<file path="config.mk">
export PLATFORM = ihp-sg13g2
export DESIGN_NAME = mem_port_arbiter
export DESIGN_NICKNAME = d
export VERILOG_FILES = /design/src/rtl/constants_pkg.sv /design/src/rtl/rr_picker.sv /design/src/rtl/mem_port_arbiter.sv
export SDC_FILE = /design/constraint.sdc
export NUM_CORES = 1
export LEC_CHECK = 0
export BUFFER_PORTS_ARGS = -buffer_cell sg13g2_buf_2
export CORE_UTILIZATION = 50
export DETAILED_ROUTE_END_ITERATION = 16
export GPL_TIMING_DRIVEN = 0
export PLACE_DENSITY = 0.86
export SLEW_MARGIN = 25
export SYNTH_ARGS = -nofsm -noshare
export SYNTH_HDL_FRONTEND = slang
export SYNTH_HIERARCHICAL = 1
export SYNTH_SLANG_ARGS = --single-unit
</file>
<file path="constraint.sdc">
create_clock -name clk -period 3.7 [get_ports clk]
set_input_delay 0.37 -clock clk [delete_from_list [all_inputs] [get_ports clk]]
set_output_delay 0.37 -clock clk [all_outputs]
set_load 0.02 [all_outputs]
</file>
<file path="src/rtl/constants_pkg.sv">
// rtl/constants_pkg.sv - shared RAM widths and memory-port arbiter state encoding
package constants_pkg;

    localparam int MEMORY_ADDRESS_BITS = 8;
    localparam int MEMORY_DATA_BITS    = 8;

    typedef enum bit [1:0] {
        ARB_IDLE,
        ARB_GRANT,
        ARB_LOCKED
    } ArbState;

endpackage

</file>
<file path="src/rtl/rr_picker.sv">
// rtl/rr_picker.sv - combinational round-robin pick: first eligible index at or above rr_ptr, wrapping
module rr_picker #(
    parameter int N        = 2,
    parameter int IDX_BITS = 1
) (
    input  logic [N-1:0]        elig,
    input  logic [IDX_BITS-1:0] rr_ptr,
    output logic [N-1:0]        win_onehot,
    output logic [IDX_BITS-1:0] win_idx,
    output logic                any
);

    logic [N-1:0]      rot;
    logic [IDX_BITS:0] sum;

    always_comb begin
        // Rotate so bit 0 is the requester at rr_ptr; the lowest set bit then wins.
        rot = N'({elig, elig} >> rr_ptr);
        any = |elig;
        sum = '0;
        for (int k = N - 1; k >= 0; k--) begin
            if (rot[k]) begin
                sum = (IDX_BITS + 1)'(k) + {1'b0, rr_ptr};
            end
        end
        if (sum >= (IDX_BITS + 1)'(N)) begin
            sum = sum - (IDX_BITS + 1)'(N);
        end
        win_idx    = sum[IDX_BITS-1:0];
        win_onehot = any ? (N'(1) << win_idx) : '0;
    end

endmodule

</file>
<file path="src/rtl/mem_port_arbiter.sv">
// rtl/mem_port_arbiter.sv - round-robin arbiter sharing one RAM port; MEM_ARB_LOCK_EN enables lock ownership
module mem_port_arbiter
    import constants_pkg::*;
#(
    parameter int NUM_REQ   = 2,
    parameter int ADDR_BITS = MEMORY_ADDRESS_BITS,
    parameter int DATA_BITS = MEMORY_DATA_BITS
) (
    input  logic                           clk,
    input  logic                           reset,
    input  logic [NUM_REQ-1:0]             req,
    input  logic [NUM_REQ-1:0]             we,
    input  logic [NUM_REQ*ADDR_BITS-1:0]   addr,
    input  logic [NUM_REQ*DATA_BITS-1:0]   wdata,
    input  logic [NUM_REQ-1:0]             lock,
    output logic [NUM_REQ-1:0]             gnt,
    output logic [NUM_REQ-1:0]             rvalid,
    output logic [DATA_BITS-1:0]           rdata,
    output logic                           ram_rd_en,
    output logic [ADDR_BITS-1:0]           ram_rd_addr,
    input  logic [DATA_BITS-1:0]           ram_rd_data,
    output logic                           ram_wr_en,
    output logic [ADDR_BITS-1:0]           ram_wr_addr,
    output logic [DATA_BITS-1:0]           ram_wr_data
);

    localparam int IDX_BITS = $clog2(NUM_REQ);

    ArbState               state_q, state_d;
    logic [IDX_BITS-1:0]   rr_ptr_q, rr_ptr_d;
    logic [NUM_REQ-1:0]    elig, win_oh, gnt_d, rvalid_d;
    logic [IDX_BITS-1:0]   win_idx;
    logic                  win_any;
    logic                  rd_en_d, wr_en_d, sel_we;
    logic [ADDR_BITS-1:0]  rd_addr_d, wr_addr_d, sel_addr;
    logic [DATA_BITS-1:0]  wr_data_d, sel_wdata;

`ifdef MEM_ARB_LOCK_EN
    logic [NUM_REQ-1:0]    owner_q, owner_d;
    logic                  sel_lock;
`else
    logic                  unused_lock_cfg;
    assign unused_lock_cfg = ^lock ^ (state_q == ARB_LOCKED);
`endif

    assign rdata = ram_rd_data;

    rr_picker #(.N(NUM_REQ), .IDX_BITS(IDX_BITS)) u_picker (
        .elig       (elig),
        .rr_ptr     (rr_ptr_q),
        .win_onehot (win_oh),
        .win_idx    (win_idx),
        .any        (win_any)
    );

    always_comb begin
        // The requester granted this cycle is masked so a held req is not granted twice.
        elig      = req & ~gnt;
        state_d   = ARB_IDLE;
        rr_ptr_d  = rr_ptr_q;
        gnt_d     = '0;
        rvalid_d  = ram_rd_en ? gnt : '0;
        rd_en_d   = 1'b0;
        wr_en_d   = 1'b0;
        rd_addr_d = ram_rd_addr;
        wr_addr_d = ram_wr_addr;
        wr_data_d = ram_wr_data;
        sel_we    = 1'b0;
        sel_addr  = '0;
        sel_wdata = '0;
`ifdef MEM_ARB_LOCK_EN
        owner_d   = owner_q;
        sel_lock  = 1'b0;
        if (state_q == ARB_LOCKED && |(owner_q & req & lock)) begin
            elig = owner_q;
        end
`endif
        for (int i = 0; i < NUM_REQ; i++) begin
            if (win_oh[i]) begin
                sel_we    = we[i];
                sel_addr  = addr[i*ADDR_BITS +: ADDR_BITS];
                sel_wdata = wdata[i*DATA_BITS +: DATA_BITS];
`ifdef MEM_ARB_LOCK_EN
                sel_lock  = lock[i];
`endif
            end
        end
        if (win_any) begin
            gnt_d    = win_oh;
            state_d  = ARB_GRANT;
            rr_ptr_d = (win_idx == IDX_BITS'(NUM_REQ - 1)) ? '0 : win_idx + 1'b1;
            if (sel_we) begin
                wr_en_d   = 1'b1;
                wr_addr_d = sel_addr;
                wr_data_d = sel_wdata;
            end else begin
                rd_en_d   = 1'b1;
                rd_addr_d = sel_addr;
            end
`ifdef MEM_ARB_LOCK_EN
            if (sel_lock) begin
                state_d = ARB_LOCKED;
                owner_d = win_oh;
            end
`endif
        end
    end

    always_ff @(posedge clk) begin
        if (reset) begin
            state_q     <= ARB_IDLE;
            rr_ptr_q    <= '0;
            gnt         <= '0;
            rvalid      <= '0;
            ram_rd_en   <= 1'b0;
            ram_wr_en   <= 1'b0;
            ram_rd_addr <= '0;
            ram_wr_addr <= '0;
            ram_wr_data <= '0;
`ifdef MEM_ARB_LOCK_EN
            owner_q     <= '0;
`endif
        end else begin
            state_q     <= state_d;
            rr_ptr_q    <= rr_ptr_d;
            gnt         <= gnt_d;
            rvalid      <= rvalid_d;
            ram_rd_en   <= rd_en_d;
            ram_wr_en   <= wr_en_d;
            ram_rd_addr <= rd_addr_d;
            ram_wr_addr <= wr_addr_d;
            ram_wr_data <= wr_data_d;
`ifdef MEM_ARB_LOCK_EN
            owner_q     <= owner_d;
`endif
        end
    end

endmodule

</file>
Word level (Yosys, flattened, before mapping)
Cells that the tools add are included.
{"block": "totals", "regBits": 31, "input_bits": 48, "output_inout_bits": 38, "word_cells": 37}
{"block": "op_classes", "n_addsub": 3, "n_lt_le_gt_ge": 1, "shifts": 2, "muxes": 13, "bitwise_logic": 5, "n_reduce_logical": 5}
{"op": "8-bit 2-to-1 mux", "count": 4}
{"op": "1-bit 2-to-1 mux", "count": 6}
{"op": "2-bit 2-to-1 mux", "count": 3}
{"op": "2-bit OR reduction", "count": 3}
{"op": "2-bit AND reduction", "count": 2}
{"op": "4-bit by 1-bit right shift with 2-bit output", "count": 1}
{"op": "1-bit inverter", "count": 3}
{"op": "1-bit by 1-bit adder with 2-bit output, first input constant", "count": 1}
{"op": "2-bit AND", "count": 1}
{"op": "2-bit greater-or-equal comparator, second input constant", "count": 1}
{"op": "2-bit inverter", "count": 1}
{"op": "1-bit by 1-bit left shift with 2-bit output, first input constant", "count": 1}
{"op": "1-bit adder, second input constant", "count": 1}
{"op": "1-bit subtractor, second input constant", "count": 1}

Depth between registers and ports, before layout
Gate-level depths: netlist of the first run.
{"block": "depth", "ltp_word": 13, "mapped_depth": 11, "depth_no_buf": 7}

By module
Netlist of the first run, hierarchy kept.
{"mod": "mem_port_arbiter", "instances": 1, "cells_per_inst": 151, "area_each_um2": 2744.9, "seq_area_each_um2": 1518.7}
{"mod": "rr_picker", "instances": 1, "cells_per_inst": 6, "area_each_um2": 49.0, "seq_area_each_um2": 0.0}

Worst setup path before layout of the first run
Ideal clock, no wire load.
{"block": "synth_timing", "kind": "input port to flip-flop", "from": "in req[0]", "to": "reg ram_rd_addr[6]", "setup_ps": 126, "t_arrival_ps": 1269, "required_ps": 3574, "path_slack_ps": 2304, "path_stages": 11, "n_path_buf": 4, "cell_sequence": "nor2b_1 > nand2b_1 > and2_1 > buf_1 > buf_8 > nand2_2 > nand3_1 > buf_2 > buf_8 > or2_1 > a21oi_1"}
{"block": "synth_between", "word_cells_on_any_way": 16, "classes_between": "add/sub (1); order compare (1); shift (2); mux (8); bitwise (2); reduce/logical (2)"}
{"element": "start: declaration", "line_no": "mem_port_arbiter.sv:11", "rtl": "input logic [NUM_REQ-1:0] req,"}
{"element": "2-bit AND (*)", "line_no": "mem_port_arbiter.sv:58", "rtl": "elig = req & ~gnt;"}
{"element": "4-bit by 1-bit right shift with 2-bit output (*)", "line_no": "rr_picker.sv:18", "rtl": "rot = N'({elig, elig} >> rr_ptr);"}
{"element": "2-bit 2-to-1 mux", "line_no": "rr_picker.sv:22", "rtl": "if (rot[k]) begin"}
{"element": "2-bit 2-to-1 mux (*)", "line_no": "rr_picker.sv:22"}
{"element": "2-bit greater-or-equal comparator / 1-bit subtractor (equally long branches)", "line_no": "rr_picker.sv:26, rr_picker.sv:27"}
{"element": "1-bit 2-to-1 mux (*)", "line_no": "rr_picker.sv:26", "rtl": "if (sum >= (IDX_BITS + 1)'(N)) begin"}
{"element": "net win_idx", "line_no": "mem_port_arbiter.sv:32", "rtl": "logic [IDX_BITS-1:0] win_idx;"}
{"element": "1-bit by 1-bit left shift with 2-bit output (*)", "line_no": "rr_picker.sv:30", "rtl": "win_onehot = any ? (N'(1) << win_idx) : '0;"}
{"element": "2-bit 2-to-1 mux (*)", "line_no": "rr_picker.sv:30"}
{"element": "net win_oh[1]", "line_no": "mem_port_arbiter.sv:31", "rtl": "logic [NUM_REQ-1:0] elig, win_oh, gnt_d, rvalid_d;"}
{"element": "1-bit 2-to-1 mux", "line_no": "mem_port_arbiter.sv:79", "rtl": "if (win_oh[i]) begin"}
{"element": "1-bit inverter (no line)"}
{"element": "2-bit AND reduction (no line)"}
{"element": "end signal: assignment", "line_no": "mem_port_arbiter.sv:130", "rtl": "ram_rd_addr <= rd_addr_d;"}
{"element": "end: declaration", "line_no": "mem_port_arbiter.sv:20", "rtl": "output logic [ADDR_BITS-1:0] ram_rd_addr,"}
Mark *: on every way through the listed nets, which the timed path passes. The rest lies on a longest branch.
A chain may end at the register's enable or synchronous reset.

Worst setup path after layout of the first run
{"block": "layout_timing", "from": "in req[0]", "to": "reg ram_rd_addr[6]"}
{"block": "layout_between", "word_cells_on_any_way": 16, "classes_between": "add/sub (1); order compare (1); shift (2); mux (8); bitwise (2); reduce/logical (2)"}
{"element": "2-bit AND (*)", "line_no": "mem_port_arbiter.sv:58"}
{"element": "net elig[0]", "line_no": "mem_port_arbiter.sv:31"}
{"element": "4-bit by 1-bit right shift with 2-bit output (*)", "line_no": "rr_picker.sv:18"}
{"element": "2-bit 2-to-1 mux", "line_no": "rr_picker.sv:22"}
{"element": "2-bit 2-to-1 mux (*)", "line_no": "rr_picker.sv:22"}
{"element": "2-bit greater-or-equal comparator / 1-bit subtractor (equally long branches)", "line_no": "rr_picker.sv:26, rr_picker.sv:27"}
{"element": "1-bit 2-to-1 mux (*)", "line_no": "rr_picker.sv:26"}
{"element": "net win_idx", "line_no": "mem_port_arbiter.sv:32"}
{"element": "1-bit by 1-bit left shift with 2-bit output (*)", "line_no": "rr_picker.sv:30"}
{"element": "2-bit 2-to-1 mux (*)", "line_no": "rr_picker.sv:30"}
{"element": "net win_oh[1]", "line_no": "mem_port_arbiter.sv:31"}
{"element": "1-bit 2-to-1 mux", "line_no": "mem_port_arbiter.sv:79"}
{"element": "1-bit inverter (no line)"}
{"element": "2-bit AND reduction (no line)"}
Marked as above.

==> flow_summary.toml, run 1 <==
[run_status]
status = "complete, no violations"

[global_route]
grt_use_metal3 = 0.1278
gr-usage-metal2 = 0.2046
antenna_found_initial = 0
grt_pass1_wl_um = 10340
grt_pass1_vias = 1551
use_metal4 = 0.001998
grt.total_usage = 0.08103
top_usage_layer = "Metal2"
grt_overflow = 0
grt_max_degree = 9

[cells_and_area]
fin_nets = 330
drive_above_1_share = 0.3737
regArea_sq_um = 1519
syn_to_final_growth_pct = 39.29
antenna_cells = 0
postLayoutCoreUtil = 0.7284
final_cell_mix = "buf_2, dfrbpq_1, tiehi, nor2_1, buf_1"
stdcell_area_sq_um = 3892
layout_commonest_cell = "buf_2"
nFillCells = 255
multiInputGateArea_sq_um = 1022

[logic_synthesis]
synth_area_per_cell_sq_um = 17.80
yosysWarnings = 4
synthFlopType = "dfrbpq_1"
syn_area_sq_um = 2794
synthCells = 157
ys_types = 23
ys_seq_area_frac = 0.5436
ys_ff_latch = 31

[timing]
hold_slack_ps = 286.3
slew_viol_final = 0
drv_fanout = 0
fin_skew_ps = 5.867
max-slew-margin-rel = 0.8987
clock.fmax_mhz = 543.3
fin_setup_tns_ps = 0
tightestPinTransition_ps = 254.0
setup_viol = 0
setup_slack_ps = 1859
hold_viol_final = 0
rsz0062_at_grt = "false"
fin_crit_sh = 0.4975
fin_crit_ps = 1841

[route]
wl_per_cell_um = 24.10
detailroute.wirelength.metal4_um = 123
drtIter0Drc = 114
vias = 1427
drcViolationCount = 0
wl_metal2_um = 3544
via_per_inst = 5.078
wl_metal3_um = 3102
drt_wl_total_um = 6771
ant_nets = 0
dr.pass1.iters = 4

[die]
die_h_um = 109.8
ios = 86
dieArea_sq_um = 12050
tap_cells = 0
rows = 19
die_x_um = 109.8
initial_utilization = 0.5229
core_sq_um = 5343

[place]
portBuffers = 74
place_hpwl_um = 5596
gp_congestion = 0.5333
place_area_sq_um = 3756
place_ws_ps = 1644

[hold_path]
min-delay-path-class = "in -> reg"

[worst_setup_path]
worstPathRequired_ps = 3790
endpoint_kind = "register"
crit_fanout = 8
critical_path_class = "in -> reg"
startpoint_type = "primary input"
cp.arrival_ps = 1930

[cts]
cts_resized = 0
hold_buffers = 0
cts_setup_buffers = 0
cts.clk_slew.worst_paths_ps = 40
clock_path_buffers = 2
htree_levels = 3
numClockSinks = 31
numCtsBuffers = 9
cts_root_buffer = "buf_4"
cts_tree = "built"
clk_latency_ps = 220

[power_and_ir_drop]
leakagePower_nw = 117.4
ir_drop_mv = 1.334
power_per_cell_area_nw_per_um2 = 206.8

[flow_run]
max_cap_viol_count = 0
## per-layer routing
metal / share of wire / vias to the layer above
Metal2: 0.52 / 621
Metal5: 0 / -
Metal3: 0.46 / 33
Metal1: - / 773
Metal4: 0.018 / 0
## stage by stage
stage	total power, W	cells
global route	0.0008370	281
finish	0.0008049	281
detailed placement	0.0006428	271
CTS	0.0008071	281
global placement	0.0006329	261
floorplan	0.0005854	187
## path summary, 6_finish.rpt
path	start	to	slack (ps)	depth (start not counted)
max	req[0]	ram_rd_addr[6]	1860	13
min	reset	ram_rd_addr[0]	290	2
max reg2reg	gnt[0]	ram_rd_addr[6]	1900	12
min reg2reg	gnt[0]	rvalid[0]	290	1
## kinds of logic (layout without fill, tap and decap cells)
family                 count (synthesis)  after routing  synth area share
and+or+nand+nor                       67             67            0.2228
AOI/OAI and AO/OA                     36             36            0.1428
DFF                                   31             31            0.5436
buffers and inverters                 22            116           0.08832
other                                  1             31          0.002598
## sequential cells by signal, indices dropped and copies added, names as in the netlist
signal       flops
gnt              2
ram_rd_addr      8
ram_rd_en        1
ram_wr_addr      8
ram_wr_data      8
ram_wr_en        1
rr_ptr_q         1
rvalid           2
## worst max-delay path: stages
cell and delay (ps):
buf_2 50, nor2b_1 140, nand2b_1 80, and2_1 90
buf_1 90, buf_8 80, buf_1 160, nor2b_2 190
buf_8 130, buf_1 170, a22oi_1 160, or2_1 150
a21oi_1 80
## report_power, final
group,internal (W),switching (W)
clock,0.0000895,0.0000770
sequential,0.000487,0.00000836
combinational,0.0000639,0.0000787
total,0.000641,0.000164
## area by class of cell
cell class,count,area share
flip-flops and latches,31,0.3902
multi-input cells,103,0.2625
repair buffers,84,0.1911
plain buffers,20,0.06061
tie cells,31,0.05781
clock buffers,9,0.03357
inverters,2,0.002797
clock inverters,1,0.001399
## synthesized netlist by cell type (2+ instances only)
| master | n | share of area |
|---|---|---|
| a21oi_1 | 16 | 0.052 |
| a21oi_2 | 2 | 0.010 |
| a221oi_1 | 8 | 0.042 |
| a22oi_1 | 8 | 0.031 |
| and2_1 | 5 | 0.016 |
| buf_1 | 10 | 0.026 |
| buf_2 | 5 | 0.016 |
| buf_8 | 5 | 0.042 |
| dfrbpq_1 | 31 | 0.54 |
| inv_1 | 2 | 0.0039 |
| nand2_1 | 9 | 0.023 |
| nor2_1 | 20 | 0.052 |
| nor2b_1 | 11 | 0.036 |
| nor3_2 | 8 | 0.047 |
| or2_1 | 9 | 0.029 |
(Power assumes the default switching activity.)
==> run 2: changes to the inputs <==
CORE_UTILIZATION = 47   (was 50)
PLACE_DENSITY = 0.81   (was 0.86)
clock period = 1.7 ns   (was 3.7 ns; I/O delays follow)
==> flow_summary.toml, run 2 (same netlist as run 1, synthesis figures left out) <==
[timing]
drv_fanout = 0
setup_slack_ps = 150.7
slew_viol_final = 0
clock.fmax_mhz = 645.4
fin_crit_sh = 0.9114
setup_viol = 0
tightestPinTransition_ps = 238.2
fin_crit_ps = 1549
rsz0062_at_grt = "false"
fin_skew_ps = 3.554
hold_viol_final = 0
max-slew-margin-rel = 0.9050

[hold_path]
hold_depth = 2
min-delay-path-class = "in -> reg"
hold_end = "ram_wr_data[3]"
holdCritStartpoint = "reset"

[route]
ant_nets = 0
wl_per_cell_um = 23.58
drtIter0Drc = 103
dr.pass1.iters = 4
drcViolationCount = 0
via_per_inst = 4.933
drt_wl_total_um = 6697
vias = 1401

[die]
core_sq_um = 5806
ios = 86
tap_cells = 0
rows = 20
dieArea_sq_um = 12570
die_x_um = 112.1
initial_utilization = 0.4813
die_h_um = 112.1

[worst_setup_path]
cp.arrival_ps = 1640
endpoint_kind = "register"
worstPathRequired_ps = 1790
r2r-start = "gnt[1]"
crit_chain = "nor2b_1 -> and2_1 -> buf_1 -> buf_8 -> buf_2 -> nand2_2 -> a21o_1 -> buf_2 -> buf_1 -> a221oi_1 -> nor3_2"
startpoint_type = "register"
cpMaxStageDelayCell = "dfrbpq_1"
worstRegToRegCells = 11
crit_fanout = 8
crit_family = "buffers and inverters"
cp_num_buf_inv = 5
r2r-end = "ram_wr_data[4]"
crit_path_start = "gnt[1]"
r2r_slack_ps = 150
critical_path_class = "reg -> reg"
max_stage_delay_ps = 190

[cts]
clock_path_buffers = 2
numClockSinks = 31
htree_levels = 3
cts_root_buffer = "buf_4"
cts.clk_slew.worst_paths_ps = 40
cts_tree = "built"
clk_latency_ps = 220
numCtsBuffers = 9
hold_buffers = 0

[global_route]
grt_pass1_vias = 1579
antenna_found_initial = 0
grt_pass1_wl_um = 10500
grt_overflow = 0
grt_max_degree = 9
grt.total_usage = 0.07907

[cells_and_area]
drive_above_1_share = 0.3873
largestRegisters = "ram_rd_addr (8), ram_wr_addr (8), ram_wr_data (8)"
nFillCells = 309
syn_to_final_growth_pct = 40.45
final_cell_mix = "buf_2, dfrbpq_1, tiehi, nor2_1, buf_1"
regArea_sq_um = 1519
postLayoutCoreUtil = 0.6759
layout_commonest_cell = "buf_2"
multiInputGateArea_sq_um = 1025
fin_nets = 333
stdcell_area_sq_um = 3925
antenna_cells = 0

[flow_run]
max_cap_viol_count = 0

[place]
place_ws_ps = -106.0
place_area_sq_um = 3756
place_hpwl_um = 5591
portBuffers = 74
gp_congestion = 0.5694

[power_and_ir_drop]
ir_drop_mv = 2.670
leakagePower_nw = 139.9
p_total_w = 0.001751
power_per_cell_area_nw_per_um2 = 446.3

[run_status]
status = "complete, no violations"
run 2: worst max-delay path by stage:
stage,endpoint,slack [ps],cells past startpoint
finish,ram_wr_data[4],150,11
global route,ram_rd_addr[6],6,10
CTS,ram_rd_addr[5],10,12
detailed placement,ram_rd_addr[6],-110,13
global placement,ram_rd_addr[6],320,11
floorplan,ram_rd_addr[6],480,11
run 2: timing repair:
action                     in CTS  in global routing
gates resized for setup         0                  5
setup buffers                   3                  0
pin swaps                       1                  0
setup endpoints to repair      11                 20
run 2: final cells by class:
cell class              count  share of cell area
clock buffers               9             0.03329
clock inverters             1            0.001387
multi-input cells         103              0.2612
inverters                   2            0.002774
plain buffers              20             0.06010
flip-flops and latches     31              0.3870
repair buffers             87              0.1969
tie cells                  31             0.05733
run 2: metrics by stage:
step | instances | hold WS, ps | TNS, ps
3_3_place_gp | 261 | 276.6 | 0
6_report | 284 | 105.0 | 0
3_5_place_dp | 271 | 276.5 | -851.3
2_1_floorplan | 187 | 313.6 | 0
5_1_grt | 284 | 81.42 | 0
4_1_cts | 284 | 93.37 | 0
run 2: layer usage:
metal / track usage / wire length [um] / up-vias
Metal5: 0 / 0 / -
Metal4: 0 / 103 / 0
Metal3: 0.1305 / 3177 / 25
Metal2: 0.1931 / 3417 / 598
Metal1: - / - / 778
run 2: report_power, final:
group          total (W)  internal [W]  switching (W)
registers        0.00108       0.00106      0.0000172
logic           0.000314      0.000144       0.000170
clock network   0.000360      0.000195       0.000165
==> run 3: changes to the inputs <==
SETUP_SLACK_MARGIN = 0.3   (was not set)
==> flow_summary.toml, run 3 (same netlist as run 1, synthesis figures left out) <==
[die]
initial_utilization = 0.4813
die_x_um = 112.1
core_sq_um = 5806
tap_cells = 0
ios = 86
rows = 20
dieArea_sq_um = 12570
die_h_um = 112.1

[power_and_ir_drop]
seqPwrFrac = 0.597
p_sw_w = 0.0003669
ir_drop_mv = 2.921
p_total_w = 0.001808
cell_internal_pwr_w = 0.001440
swShare = 0.2030
leakagePower_nw = 134.0
p_comb_frac = 0.204
p_clk_frac = 0.199
power_per_cell_area_nw_per_um2 = 432.9

[place]
gp_congestion = 0.5694
portBuffers = 74
place_ws_ps = -106.0
place_hpwl_um = 5591

[worst_setup_path]
worstPathRequired_ps = 1800
critical_path_class = "reg -> reg"
startpoint_type = "register"
max_stage_delay_ps = 190
cp_num_buf_inv = 5
endpoint_kind = "register"
r2r_slack_ps = 340
crit_family = "buffers and inverters"
crit_chain = "nor2b_2 -> buf_1 -> inv_1 -> a21oi_1 -> nand3b_1 -> buf_2 -> a21oi_2 -> buf_8 -> buf_8 -> a21oi_1 -> nor2b_1"
cp.arrival_ps = 1460
crit_path_start = "gnt[0]"
r2r-start = "gnt[0]"
cpMaxStageDelayCell = "dfrbpq_2"
crit_fanout = 8

[timing]
fin_crit_sh = 0.7997
clock.fmax_mhz = 735.6
fin_skew_ps = 3.429
max-slew-margin-rel = 0.9091
drv_fanout = 0
slew_viol_final = 0
hold_viol_final = 0
fin_crit_ps = 1359
rsz0062_at_grt = "true"
setup_viol = 0
setup_slack_ps = 340.6
hold_slack_ps = 102.8
tightestPinTransition_ps = 227.9

[cells_and_area]
fin_nets = 341
syn_to_final_growth_pct = 49.42
antenna_cells = 0
largestRegisters = "ram_rd_addr (8), ram_wr_addr (8), ram_wr_data (8)"
drive_above_1_share = 0.4452
final_cell_mix = "buf_2, tiehi, dfrbpq_1, buf_1, nor2_1"
layout_commonest_cell = "buf_2"

[route]
drtIter0Drc = 98
detailroute.wirelength.metal4_um = 190
drt_wl_total_um = 7064
wl_per_cell_um = 24.19
vias = 1463
drcViolationCount = 0
wl_metal3_um = 3208
via_per_inst = 5.010
top_layer_used = "Metal4"
dr.pass1.iters = 4
ant_nets = 0
wl_metal2_um = 3664

[run_status]
status = "complete, no violations"

[cts]
numClockSinks = 31
cts_root_buffer = "buf_4"
htree_levels = 3
numCtsBuffers = 9
clock_path_buffers = 2
clk_latency_ps = 220
hold_buffers = 0
cts_tree = "built"
cts.clk_slew.worst_paths_ps = 40

[global_route]
grt_pass1_wl_um = 10630
grt.total_usage = 0.08006
grt_overflow = 0
antenna_found_initial = 0
grt_max_degree = 9
grt_pass1_vias = 1599

[hold_path]
min-delay-path-class = "in -> reg"
holdCritStartpoint = "reset"

[flow_run]
max_cap_viol_count = 0
-- run 3: changes by cell type in the layout (fill, tap and decap cells not counted), moves of 3 or more --
| cell | delta |
|---|---|
| nor2_2 | +3 |
| buf_8 | +3 |
| a21oi_2 | +4 |
| a21oi_1 | -4 |
| buf_4 | +3 |
| nor2_1 | -3 |
-- run 3: area by class of cell --
type | count | area [sq um]
multi-input combinational | 103 | 1065
clock buffer | 9 | 130.6
sequential | 31 | 1522
tie | 31 | 225.0
inverter | 2 | 10.89
clock inverter | 1 | 5.443
timing repair buffer | 95 | 978.0
buffer | 20 | 237.7
fill | 281 | 1631
-- run 3: power groups by stage --
stage | clock, W | combinational, W | sequential (W)
after global routing | 0.000406 | 0.000401 | 0.00108
final | 0.000359 | 0.000369 | 0.00108
after floorplan | 0 | 0.000157 | 0.00112
after detailed placement | 0 | 0.000308 | 0.00109
after CTS | 0.000374 | 0.000326 | 0.00108
after global placement | 0 | 0.000291 | 0.00109
-- run 3: routing by layer --
metal,global-route usage,up-vias
Metal1,-,796
Metal2,0.1958,637
Metal3,0.1320,30
Metal4,0,0
Metal5,0,-
-- run 3: worst register-to-register path, stage delays in order, from the launching register on --
cell and delay [ps]:
dfrbpq_2 190, nor2b_2 70, buf_1 80, inv_1 30
a21oi_1 130, nand3b_1 150, buf_2 110, a21oi_2 140
buf_8 120, buf_8 80, a21oi_1 60, nor2b_1 80
-- run 3: metrics by stage --
step / setup TNS (ps) / area (sq um) / utilization / cells
final: 0 / 4175 / 0.7191 / 292
after CTS: 0 / 3979 / 0.6853 / 286
after detailed placement: -851.3 / 3756 / 0.6469 / 271
after floorplan: 0 / 3012 / - / 187
after global routing: 0 / 4175 / 0.7191 / 292
after global placement: 0 / 3683 / 0.6344 / 261
-- run 3: timing repair --
item | in CTS | in global routing
gates resized for setup | 16 | 24
setup buffers | 5 | 6
gates cloned | 0 | 0
pin swaps | 1 | 9
endpoints found under the setup margin | 26 | 24
-- run 3: path summary, 6_finish.rpt --
path / cells after the start / endpoint
max: 11 / ram_wr_addr[6]
min: 2 / ram_wr_data[3]
max reg2reg: 11 / ram_wr_addr[6]
min reg2reg: 1 / rvalid[0]
